`src/rtl/keypad_code_tx.sv`:
```
// Parallel-in, serial-out transmitter for the doorlock keypad code.
// Sends each nibble LSB first and flags NIB_VALID when the lock-side 4-stage register holds it.
module keypad_code_tx #(
    parameter int DIGITS     = 4,
    parameter int GAP_CYCLES = 1
) (
    input  logic                  CLK,
    input  logic                  RST,
    input  logic                  START,
    input  logic [4*DIGITS-1:0]   CODE,
    input  logic                  ABORT,
    output logic                  READY,
    output logic                  BUSY,
    output logic                  Dout,
    output logic                  NIB_VALID,
    output logic [2:0]            NIB_IDX,
    output logic                  DONE
);

    typedef enum logic [1:0] {IDLE, SHIFT, GAP} state_t;

    state_t      state, state_nxt;
    logic [31:0] shadow, shadow_nxt;
    logic [2:0]  idx, idx_nxt;
    logic [1:0]  bitcnt, bitcnt_nxt;
    logic [2:0]  gcnt, gcnt_nxt;
    logic        busy_nxt, dout_nxt, nv_nxt, done_nxt;
    logic [2:0]  nibidx_nxt;

    logic last_nib, bit_end, gap_end;

    assign last_nib = (idx == 3'(DIGITS - 1));
    assign bit_end  = (bitcnt == 2'd3);
    assign gap_end  = (gcnt == 3'(GAP_CYCLES - 1));
    assign READY    = ~BUSY;

    always_ff @(posedge CLK or negedge RST) begin
        if (!RST) begin
            state     <= IDLE;
            shadow    <= '0;
            idx       <= '0;
            bitcnt    <= '0;
            gcnt      <= '0;
            BUSY      <= 1'b0;
            Dout      <= 1'b0;
            NIB_VALID <= 1'b0;
            NIB_IDX   <= '0;
            DONE      <= 1'b0;
        end else begin
            state     <= state_nxt;
            shadow    <= shadow_nxt;
            idx       <= idx_nxt;
            bitcnt    <= bitcnt_nxt;
            gcnt      <= gcnt_nxt;
            BUSY      <= busy_nxt;
            Dout      <= dout_nxt;
            NIB_VALID <= nv_nxt;
            NIB_IDX   <= nibidx_nxt;
            DONE      <= done_nxt;
        end
    end

    always_comb begin
        state_nxt = state;
        if (ABORT) begin
            state_nxt = IDLE;
        end else begin
            case (state)
                IDLE:  if (START) state_nxt = SHIFT;
                SHIFT: begin
                    if (bit_end) begin
                        if (last_nib)             state_nxt = IDLE;
                        else if (GAP_CYCLES == 0) state_nxt = SHIFT;
                        else                      state_nxt = GAP;
                    end
                end
                GAP:   if (gap_end) state_nxt = SHIFT;
                default: state_nxt = IDLE;
            endcase
        end
    end

    // Dout is registered, so each branch selects the bit to be on the wire after this edge.
    always_comb begin
        shadow_nxt = shadow;
        idx_nxt    = idx;
        bitcnt_nxt = bitcnt;
        gcnt_nxt   = gcnt;
        busy_nxt   = BUSY;
        dout_nxt   = Dout;
        nv_nxt     = 1'b0;
        done_nxt   = 1'b0;
        nibidx_nxt = NIB_IDX;
        if (ABORT) begin
            busy_nxt = 1'b0;
            dout_nxt = 1'b0;
        end else begin
            case (state)
                IDLE: begin
                    if (START) begin
                        shadow_nxt               = '0;
                        shadow_nxt[4*DIGITS-1:0] = CODE;
                        idx_nxt                  = '0;
                        bitcnt_nxt               = '0;
                        busy_nxt                 = 1'b1;
                        dout_nxt                 = CODE[0];
                    end
                end
                SHIFT: begin
                    bitcnt_nxt = bitcnt + 2'd1;
                    if (bit_end) begin
                        nv_nxt     = 1'b1;
                        nibidx_nxt = idx;
                        if (last_nib) begin
                            done_nxt = 1'b1;
                            busy_nxt = 1'b0;
                            dout_nxt = 1'b0;
                        end else begin
                            idx_nxt  = idx + 3'd1;
                            gcnt_nxt = '0;
                            if (GAP_CYCLES == 0)
                                dout_nxt = shadow[{idx + 3'd1, 2'b00}];
                            else
                                dout_nxt = 1'b0;
                        end
                    end else begin
                        dout_nxt = shadow[{idx, bitcnt + 2'd1}];
                    end
                end
                GAP: begin
                    if (gap_end) dout_nxt = shadow[{idx, 2'b00}];
                    else         gcnt_nxt = gcnt + 3'd1;
                end
                default: begin
                    busy_nxt = 1'b0;
                    dout_nxt = 1'b0;
                end
            endcase
        end
    end

endmodule
```
`config.mk`:
```
export PLATFORM = ihp-sg13g2
export DESIGN_NAME = keypad_code_tx
export DESIGN_NICKNAME = d
export VERILOG_FILES = /design/src/rtl/keypad_code_tx.sv
export SDC_FILE = /design/constraint.sdc
export NUM_CORES = 1
export LEC_CHECK = 0
export ABC_CLOCK_PERIOD_IN_PS = 1000
export BUFFER_PORTS_ARGS = -buffer_cell sg13g2_buf_4
export CAP_MARGIN = 20
export CORE_AREA = 20 20 98 101
export CTS_CLUSTER_DIAMETER = 150
export DETAILED_ROUTE_END_ITERATION = 16
export DIE_AREA = 0 0 118 121
export PLACE_DENSITY = 0.75
export SETUP_SLACK_MARGIN = 0.4
export SLEW_MARGIN = 5
export SYNTH_ARGS = -nofsm -noshare
export SYNTH_HDL_FRONTEND = slang
export SYNTH_SLANG_ARGS = --single-unit
```
`constraint.sdc`:
```
create_clock -name CLK -period 1 [get_ports CLK]
set_input_delay 0.25 -clock CLK [delete_from_list [all_inputs] [get_ports CLK]]
set_output_delay 0.25 -clock CLK [all_outputs]
set_load 0.01 [all_outputs]
```
==> reports/results.txt, run 1 <==
layout overhead on the synthesized area - 42.2%
R2R cell count - 6
DIE AREA - 14,300 um^2
most frequent cells in the layout - 38 x buf_1, 30 x buf_4, 21 x dfrbpq_1
Seq cells post-synth - 33
startpoint types - flop
largest net degree at the start of global routing - 9
Yosys top cell area share - 55.2%
RSZ-0062 raised after global routing - yes
Worst R2R End - gcnt[0]
CP Data Required Time - 1100 ps
Port Buffer Count - 27
crit path time final - 1000 ps
diode count - 0
Comb power frac - 25.6%
internal power - 3.11 mW
synthesized area per cell - 20.5 um^2
CP Class - flop to flop
root buf cell - buf_4
CTS tree - built
Peak supply drop - 0.0131 V
Crit path top cell by count - buf_1
status - complete, but fails checks
gr ovfl total - 0
Final Hold Fails - 0
share of layout cells above drive strength 1 - 40.1%
Min Hold Slack - 220 ps
Hold Buf Count CTS - 0
DR vias - 1,396
Via density - 5.89
FF-to-FF Start - bitcnt[1]
FMAX - 0.996 GHz
Cell variety after synth - 28
Mapped Area - 2930 um^2
CTS Buffer Depth - 2
Pwr Total - 3.97 mW
Least-Margin Pin Slew - 233 ps
failing checks - setup timing
Seq/Total Area, Yosys - 55.2%
clock skew - 6.21 ps
R2R setup slack - -4 ps
max-cap violation count - 0
post-route setup slack - -3.59 ps
hpwl dp - 3960 um
NetSw - 864 uW
Sw Share - 21.7%
GRT Total Usage - 5.84%
htree depth - 3
worst setup path startpoint - bitcnt[1]
commonest non-fill, non-tap cell in the layout - buf_1
Final Non-Filler Cells - 237
pre-CTS setup slack - -21.5 ps
Die Wd - 118 um
global-route wire length before repair - 9000 um
critical-path cell list - buf_1 -> nand2_2 -> nor3_2 -> a21oi_2 -> buf_1 -> mux2_1
DRT antenna net count - 0
Fin Setup TNS - -5.68 ps
Die H - 121 um
Cell Pwr Density - 955 nW/um^2
pins over their fanout limit - 0
Initial DRC Count - 116
sequential power share - 57.5%
drt first pass iters - 4
WL final - 5950 um
CP max stage delay - 220 ps
final core utilization - 70.8%
final instance area - 4160 um^2
CP endpoint kind - flop
syn_nets - 163
fin crit share - 100%
placed cells - 185
crit path max fanout - 5
Hold Crit Class - input port to flop
Metal4 routed WL - 279 um
DRT Metal2 WL - 3190 um
final slew viol count - 0
Rel. slew slack - 90.7%
leakage power - 147 nW
final net count - 252
number of global-route vias before repair - 1,452
detailed-route wire length per cell - 25.1 um
TAP cells - 0
Top Metal Used - Metal4
hold depth - 2
largest cells by area after synthesis - dfrbpq_1 55%, mux2_1 12%, o21ai_1 4.0%
synth warn - 1
Critical Path AT - 1100 ps
Metal3 Routed Length - 2480 um
Final setup viols - 2
DP Area - 3440 um^2
Remaining DRCs - 0
Placement Rows - 20
# IOs - 28
core area - 5880 um^2
Cells after Synth - 143
Crit-path slowest cell - dfrbpq_2
clk sinks - 33
Clock Power Share - 16.8%
Initial Utilization - 49.8%
Synth area leader - dfrbpq_1
CP endpoint - gcnt[0]
initial antenna violation count - 0
Num CTS Buffers - 9
Clock Latency Late Sink - 220 ps
Worst-path clk slew - 40 ps
RePlAce Congestion - 0.526
-- critical path: cells and delay by family, from the launching register on --
kind            cells  cell delay (ps)
compound gates      1              130
flops               1              220
simple gates        2              260
buf+inv             2              180
mux                 1              110
-- synthesized netlist by cell type (all sizes together) --
master / n
dfrbpq: 33
mux2: 22
o21ai: 13
a21oi: 8
buf: 8
nand2: 8
nand2b: 8
nor2b: 8
inv: 7
nor2: 6
a221oi: 3
a22oi: 3
nand3b: 3
nor3: 3
nor4: 3
mux4: 2
or2: 2
a21o: 1
and3: 1
nand3: 1
-- kinds of logic after synthesis --
family | share of synthesized area [%]
AOI/OAI and AO/OA | 9.73
buffers and inverters | 4.90
DFF | 55.2
muxes | 16.4
and+or+nand+nor | 13.7
-- flip-flops by register name (all words and copies together), names as in the netlist --
signal,flops
shadow,16
NIB_IDX,3
gcnt,3
idx,3
bitcnt,2
state,2
BUSY,1
DONE,1
Dout,1
NIB_VALID,1
-- layer usage --
metal	vias up	GRT usage [%]
Metal1	713	-
Metal2	632	16.0
Metal3	51	8.46
Metal4	0	0
Metal5	-	0
-- how the worst min path moves through the flow --
| stage | from | to | slack, ps |
|---|---|---|---|
| global placement | gcnt[2] | gcnt[2] | 280 |
| CTS | CODE[6] | shadow[6] | 210 |
| detailed placement | gcnt[2] | gcnt[2] | 290 |
| global route | CODE[6] | shadow[6] | 200 |
| floorplan | idx[2] | idx[2] | 260 |
| finish | CODE[2] | shadow[2] | 220 |
-- power by group through the flow --
stage	registers, mW	logic, mW	clock network (mW)
global route	2.31	1.08	0.743
floorplan	2.24	0.613	0
CTS	2.30	0.868	0.677
finish	2.29	1.02	0.669
detailed placement	2.30	0.744	0
global placement	2.29	0.723	0
-- layout make-up --
| type | instances | area [um^2] |
|---|---|---|
| fillers | 242 | 1720 |
| flip-flops and latches | 33 | 1640 |
| multi-input cells | 95 | 1270 |
| repair buffers | 86 | 1040 |
| clock buffers | 9 | 131 |
| inverters | 7 | 43.5 |
| clock inverters | 7 | 38.1 |
-- repair_timing --
item	CTS	global route
setup endpoints to repair	41	41
setup buffers	21	15
gates cloned	0	0
pin swaps	9	13
gates resized for setup	37	16
(Power assumes the default switching activity.)
==> run 2: changes to the inputs <==
- ABC_AREA: not set -> 1
- CTS_BUF_LIST: not set -> sg13g2_buf_8
- PLACE_DENSITY: 0.75 -> 0.74
==> run 2 against run 1 <==
The run now ends clean. Critical endpoint is now Dout. Area after synthesis down 0.87%. Largest cell class unchanged. Register-to-register slack better by 20 ps. Sequential share of layout area down 0.64 points. Clock-buffer cell count unchanged. Routed wire length up 16%. Combinational power up 100%. Sequential cell count unchanged. First-iteration DRC count down 12%. Non-clock buffer count down 9.
==> reports/results.txt, run 2 <==
status - complete, no violations (was complete, but fails checks)
Die H - 121 um (unchanged)
Mapped Area - 2900 um^2 (was 2930 um^2)
hpwl dp - 4300 um (was 3960 um)
Worst-path clk slew - 30 ps (was 40 ps)
Seq/Total Area, Yosys - 55.7% (was 55.2%)
fill cell count - 233 (was 242)
final slew viol count - 0 (unchanged)
Cell Pwr Density - 1440 nW/um^2 (was 955 nW/um^2)
Critical Path AT - 1030 ps (was 1100 ps)
clk sinks - 33 (unchanged)
CTS tree - built (unchanged)
Final setup viols - 0 (was 2)
largest net degree at the start of global routing - 9 (unchanged)
Via density - 6.09 (was 5.89)
Main synth FF type - dfrbpq_1 (unchanged)
Initial DRC Count - 102 (was 116)
root buf cell - buf_8 (was buf_4)
Min Hold Slack - 253 ps (was 220 ps)
RePlAce Congestion - 0.492 (was 0.526)
GR Util Metal2 - 19.3% (was 16.0%)
commonest non-fill, non-tap cell in the layout - buf_1 (unchanged)
CP endpoint kind - flop (unchanged)
GR peak layer - Metal2 (unchanged)
final net count - 277 (was 252)
Num CTS Buffers - 9 (unchanged)
Crit path max-delay family - simple AND/OR/NAND/NOR gates (unchanged)
xor and xnor fraction of the mapped netlist area - 0% (unchanged)
number of global-route vias before repair - 1,553 (was 1,452)
most frequent cells after synthesis - 33 x dfrbpq_1, 23 x nor2_1, 22 x inv_1 (was 33 x dfrbpq_1, 19 x mux2_1, 13 x o21ai_1)
gr ovfl total - 0 (unchanged)
CTS Buffer Depth - 2 (unchanged)
Synth area leader - dfrbpq_1 (unchanged)
global-route wire length before repair - 10,300 um (was 9000 um)
htree depth - 3 (unchanged)
Top reg by flops - shadow (unchanged)
startpoint types - flop (unchanged)
Final Hold Fails - 0 (unchanged)
detailed-route wire length per cell - 26.3 um (was 25.1 um)
syn_nets - 192 (was 163)
Clock Latency Late Sink - 170 ps (was 220 ps)
drt first pass iters - 4 (unchanged)
Metal4 usage - 0.172% (was 0%)
most frequent cell after synthesis - dfrbpq_1 (unchanged)
Pwr Total - 6.09 mW (was 3.97 mW)
FMAX - 1.02 GHz (was 0.996 GHz)
post-synthesis mux area share - 6.88% (was 16.4%)
Placement Rows - 20 (unchanged)
Cells after Synth - 172 (was 143)
Peak supply drop - 0.0110 V (was 0.0131 V)
most frequent cells in the layout - 35 x buf_1, 23 x nor2_2, 22 x inv_1 (was 38 x buf_1, 30 x buf_4, 21 x dfrbpq_1)
Hold Buf Count CTS - 0 (unchanged)
Yosys top cell area share - 55.7% (was 55.2%)
crit path max fanout - 4 (was 5)
initial antenna violation count - 0 (unchanged)
simple-gate share of the synthesized area - 19.1% (was 13.7%)
critical-path cell list - inv_4 -> nor2_2 -> nand2_2 -> buf_1 -> a21oi_2 -> nand2_2 -> nand2_2 -> nand2_2 -> a21oi_2 (was buf_1 -> nand2_2 -> nor3_2 -> a21oi_2 -> buf_1 -> mux2_1)
CP Data Required Time - 1050 ps (was 1100 ps)
DRT antenna net count - 0 (unchanged)
Remaining DRCs - 0 (unchanged)
crit path time final - 981 ps (was 1000 ps)
diode count - 0 (unchanged)
share of layout cells above drive strength 1 - 50.0% (was 40.1%)
max-cap violation count - 0 (unchanged)
Seq cells post-synth - 33 (unchanged)
compound-gate portion of the synthesized area - 10.9% (was 9.73%)
Rel. slew slack - 91.0% (was 90.7%)
largest family of logic cells by synthesized area - simple AND/OR/NAND/NOR gates (was multiplexers)
Die Wd - 118 um (unchanged)
GRT Total Usage - 6.75% (was 5.84%)
Hold Crit Class - input port to flop (unchanged)
# IOs - 28 (unchanged)
Crit-path slowest cell - dfrbpq_2 (unchanged)
pins over their fanout limit - 0 (unchanged)
DR vias - 1,596 (was 1,396)
Least-Margin Pin Slew - 226 ps (was 233 ps)
WL final - 6890 um (was 5950 um)
Initial Utilization - 49.4% (was 49.8%)
TAP cells - 0 (unchanged)
DIE AREA - 14,300 um^2 (unchanged)
Port Buffer Count - 27 (unchanged)
Cell variety after synth - 25 (was 28)
Metal3 Resource Use GR - 9.03% (was 8.46%)
leakage power - 146 nW (was 147 nW)
WP buf/inv - 2 (unchanged)
RSZ-0062 raised after global routing - yes (unchanged)
Crit path top cell by count - nand2_2 (was buf_1)
CP max stage delay - 210 ps (was 220 ps)
synth warn - 1 (unchanged)
synthesized area per cell - 16.9 um^2 (was 20.5 um^2)
core area - 5880 um^2 (unchanged)
layout overhead on the synthesized area - 45.8% (was 42.2%)
largest cells by area after synthesis - dfrbpq_1 56%, mux2_1 6.9%, a21oi_1 5.9% (was dfrbpq_1 55%, mux2_1 12%, o21ai_1 4.0%)
max reg flops - 16 (unchanged)
clock skew - 3.35 ps (was 6.21 ps)
fin crit share - 98.1% (was 100%)
CP Class - flop to flop (unchanged)
[run 2: cell types whose count changed after synthesis, sizes merged, moves of 11 or more]
cell and change:
nand2 +11, mux2 -11, inv +22, a21oi +13, nor2 +24
[run 2: power breakdown]
group	switching (mW)	internal, mW	total (mW)
logic	1.01	1.05	2.07
clock network	0.402	0.681	1.08
registers	0.325	2.62	2.94
total	1.74	4.35	6.09
[run 2: layout make-up]
| type | count | area [um^2] | area share (%) |
|---|---|---|---|
| clock inverters | 7 | 38.1 | 0.901 |
| repair buffers | 77 | 913 | 21.6 |
| inverters | 29 | 194 | 4.59 |
| clock buffers | 9 | 212 | 5.02 |
| multi-input cells | 107 | 1240 | 29.2 |
| flip-flops and latches | 33 | 1640 | 38.7 |
[run 2: metrics by stage]
| step | instances | util (%) | instance area [um^2] | setup slack [ps] | setup TNS (ps) |
|---|---|---|---|---|---|
| 6_report | 262 | 72.0 | 4230 | 18.9 | 0 |
| 5_1_grt | 262 | 72.0 | 4230 | -28.0 | -43.9 |
| 4_1_cts | 256 | 70.0 | 4120 | 69.2 | 0 |
| 3_5_place_dp | 211 | 59.0 | 3470 | 14.6 | 0 |
| 3_3_place_gp | 211 | 59.0 | 3470 | 36.6 | 0 |
| 2_1_floorplan | 172 | - | 3020 | 117 | 0 |
[run 2: worst min-delay path, stage by stage]
cell and delay, ps:
buf_4 60, nor2_2 50, a21oi_1 30
[run 2: cell families after synthesis]
| kind of cell | count (synthesis) |
|---|---|
| buffers and inverters | 32 |
| AO/OA/AOI/OAI | 32 |
| AND/OR/NAND/NOR | 64 |
| multiplexers | 11 |
| flip-flops | 33 |
[run 2: worst paths after layout]
kind / cells past startpoint / slack [ps] / from / endpoint
max: 9 / 20 / state[0] / Dout
min: 3 / 250 / CODE[8] / shadow[8]
max reg2reg: 9 / 20 / state[0] / Dout
min reg2reg: 2 / 300 / shadow[0] / shadow[0]
max in group asynchronous: 2 / 420 / RST / shadow[1]
min in group asynchronous: 1 / 290 / RST / bitcnt[1]
[run 2: routing by layer]
metal / part of all wire (%) / vias to the layer above / wire length [um]
Metal1: - / 761 / -
Metal2: 56 / 749 / 3860
Metal3: 37 / 86 / 2520
Metal4: 7.4 / 0 / 509
Metal5: 0 / - / 0
[run 2: repair_timing]
action | in CTS | in global routing
pin swaps | 13 | 16
setup buffers | 29 | 6
gates resized for setup | 31 | 21
endpoints found under the setup margin | 41 | 49
==> run 3: changes to the inputs <==
- ABC_AREA: 1 -> not set
- PLACE_DENSITY: 0.74 -> 0.75
==> run 3 against run 2 <==
Cell area increased by 0.86%. Highest routed layer is now Metal5. Clock skew up 0.78 ps. Critical endpoint unchanged. Clock power is essentially flat. Critical path depth decreased by 3. Critical path type unchanged. Cell count shrank 11%. Non-clock buffer count grew 6. Sequential share of layout area down 0.33 points. Fmax is essentially flat.
==> reports/results.txt, run 3 (synthesized netlist as in run 1, its figures left out) <==
status - complete, no violations (unchanged)
DRT antenna net count - 0 (unchanged)
hpwl dp - 3960 um (was 4300 um)
Worst-path clk slew - 30 ps (about the same)
Peak supply drop - 0.0166 V (was 0.0110 V)
root buf cell - buf_8 (unchanged)
CP max stage delay - 210 ps (about the same)
Final setup viols - 0 (unchanged)
placed cells - 185 (was 211)
DR vias - 1,449 (was 1,596)
CTS tree - built (unchanged)
Hold Crit Class - input port to flop (unchanged)
Top reg by flops - shadow (unchanged)
clock skew - 4.12 ps (was 3.35 ps)
sequential power share - 52.8% (was 48.3%)
Reg area - 1640 um^2 (unchanged)
CP endpoint kind - flop (unchanged)
WL final - 6420 um (was 6890 um)
Sw Share - 21.4% (was 28.6%)
CTS Buffer Depth - 2 (unchanged)
DIE AREA - 14,300 um^2 (unchanged)
Cell Pwr Density - 1030 nW/um^2 (was 1440 nW/um^2)
clk sinks - 33 (unchanged)
startpoint types - flop (unchanged)
# IOs - 28 (unchanged)
Crit-path slowest cell - dfrbpq_2 (unchanged)
Remaining DRCs - 0 (unchanged)
pins over their fanout limit - 0 (unchanged)
TAP cells - 0 (unchanged)
Initial Utilization - 49.8% (was 49.4%)
initial antenna violation count - 0 (unchanged)
largest net degree at the start of global routing - 9 (unchanged)
CP Class - flop to flop (unchanged)
Final Non-Filler Cells - 234 (was 262)
internal power - 3.44 mW (was 4.35 mW)
most frequent cells in the layout - 36 x buf_1, 27 x buf_8, 21 x dfrbpq_1, 21 x buf_4, 19 x mux2_1 (was 35 x buf_1, 23 x nor2_2, 22 x inv_1)
Via density - 6.19 (was 6.09)
final slew viol count - 0 (unchanged)
CP Data Required Time - 1050 ps (about the same)
layout overhead on the synthesized area - 45.8% (about the same)
Clock Latency Late Sink - 170 ps (about the same)
Die H - 121 um (unchanged)
Pwr Total - 4.38 mW (was 6.09 mW)
diode count - 0 (unchanged)
max-cap violation count - 0 (unchanged)
RSZ-0062 raised after global routing - yes (unchanged)
fill cell count - 237 (was 233)
leakage power - 145 nW (was 146 nW)
FMAX - 1.02 GHz (about the same)
final net count - 249 (was 277)
max reg flops - 16 (unchanged)
htree depth - 3 (unchanged)
share of layout cells above drive strength 1 - 40.6% (was 50.0%)
area of the multi-input gates - 1270 um^2 (was 1240 um^2)
GRT Total Usage - 5.84% (was 6.75%)
number of global-route vias before repair - 1,451 (was 1,553)
commonest non-fill, non-tap cell in the layout - buf_1 (unchanged)
Final Hold Fails - 0 (unchanged)
crit path time final - 982 ps (was 981 ps)
critical-path cell list - buf_8 -> or2_1 -> a221oi_1 -> nor4_2 -> a22oi_1 -> o21ai_1 (was inv_4 -> nor2_2 -> nand2_2 -> buf_1 -> a21oi_2 -> nand2_2 -> nand2_2 -> nand2_2 -> a21oi_2)
Port Buffer Count - 27 (unchanged)
NetSw - 937 uW (was 1.74 mW)
gr ovfl total - 0 (unchanged)
global-route wire length before repair - 9040 um (was 10,300 um)
Placement Rows - 20 (unchanged)
fin crit share - 98.2% (was 98.1%)
core area - 5880 um^2 (unchanged)
Comb power frac - 23.1% (was 33.9%)
Critical Path AT - 1030 ps (about the same)
WP buf/inv - 1 (was 2)
drt first pass iters - 4 (unchanged)
Clock Power Share - 24.0% (was 17.8%)
detailed-route wire length per cell - 27.4 um (was 26.3 um)
crit path max fanout - 5 (was 4)
RePlAce Congestion - 0.526 (was 0.492)
Crit path max-delay family - compound AO/OA/AOI/OAI gates (was simple AND/OR/NAND/NOR gates)
Num CTS Buffers - 9 (unchanged)
Least-Margin Pin Slew - 197 ps (was 226 ps)
Rel. slew slack - 92.1% (was 91.0%)
Initial DRC Count - 126 (was 102)
Die Wd - 118 um (unchanged)
-- run 3: cell types whose count changed in the layout (fill, tap and decap cells not counted), moves of 6 or more --
cell | previous run | this run
o21ai_1 | 6 | 13
inv_2 | 11 | 1
inv_1 | 22 | 12
nor2_2 | 23 | 3
buf_8 | 21 | 27
nand2_2 | 12 | 2
mux2_1 | 11 | 19
a21oi_2 | 13 | 4
-- run 3: layout make-up --
cell class	instances	share of cell area (%)
flip-flops and latches	33	38.4
multi-input cells	95	29.8
repair buffers	83	24.9
clock buffers	9	4.97
inverters	7	1.06
clock inverters	7	0.893
-- run 3: through the flow --
stage                     worst slack, ps  hold WS (ps)  setup TNS [ps]  util (%)  instance area [um^2]
final                                18.5           272               0      72.6                  4270
after global routing                -33.9           264           -33.9      72.6                  4270
after CTS                            94.9           268               0      69.0                  4060
after detailed placement            -21.5           290           -66.6      58.5                  3440
after global placement              -1.66           283           -1.66      58.5                  3440
after floorplan                      59.8           264               0         -                  3070
-- run 3: worst paths after layout --
path                            slack (ps)          to       from  cells after the start
worst max register to register          20        Dout  bitcnt[1]                      6
max in group asynchronous              430     gcnt[0]        RST                      2
worst max-delay path                    20        Dout  bitcnt[1]                      6
worst min register to register         310   shadow[5]  shadow[5]                      1
min in group asynchronous              300  shadow[15]        RST                      1
worst min-delay path                   270   shadow[2]    CODE[2]                      2
-- run 3: what timing repair did --
action,4_1_cts,5_1_grt
pin swaps,13,8
resized for setup,39,20
setup buffers,21,12
endpoints found under the setup margin,41,49
hold buffers,0,0
-- run 3: power groups by stage --
stage / logic [mW] / registers, mW / clock network, mW
global placement: 0.723 / 2.29 / 0
floorplan: 0.613 / 2.24 / 0
global route: 1.07 / 2.34 / 1.12
CTS: 0.873 / 2.31 / 1.06
finish: 1.01 / 2.32 / 1.05
detailed placement: 0.744 / 2.30 / 0
-- run 3: per-layer routing --
metal   wire (um)  vias to the layer above  GRT usage, %
Metal4        317                        2         0.310
Metal2       3460                      668          15.6
Metal5         18                        -             0
Metal1          -                      714             -
Metal3       2620                       65          8.53
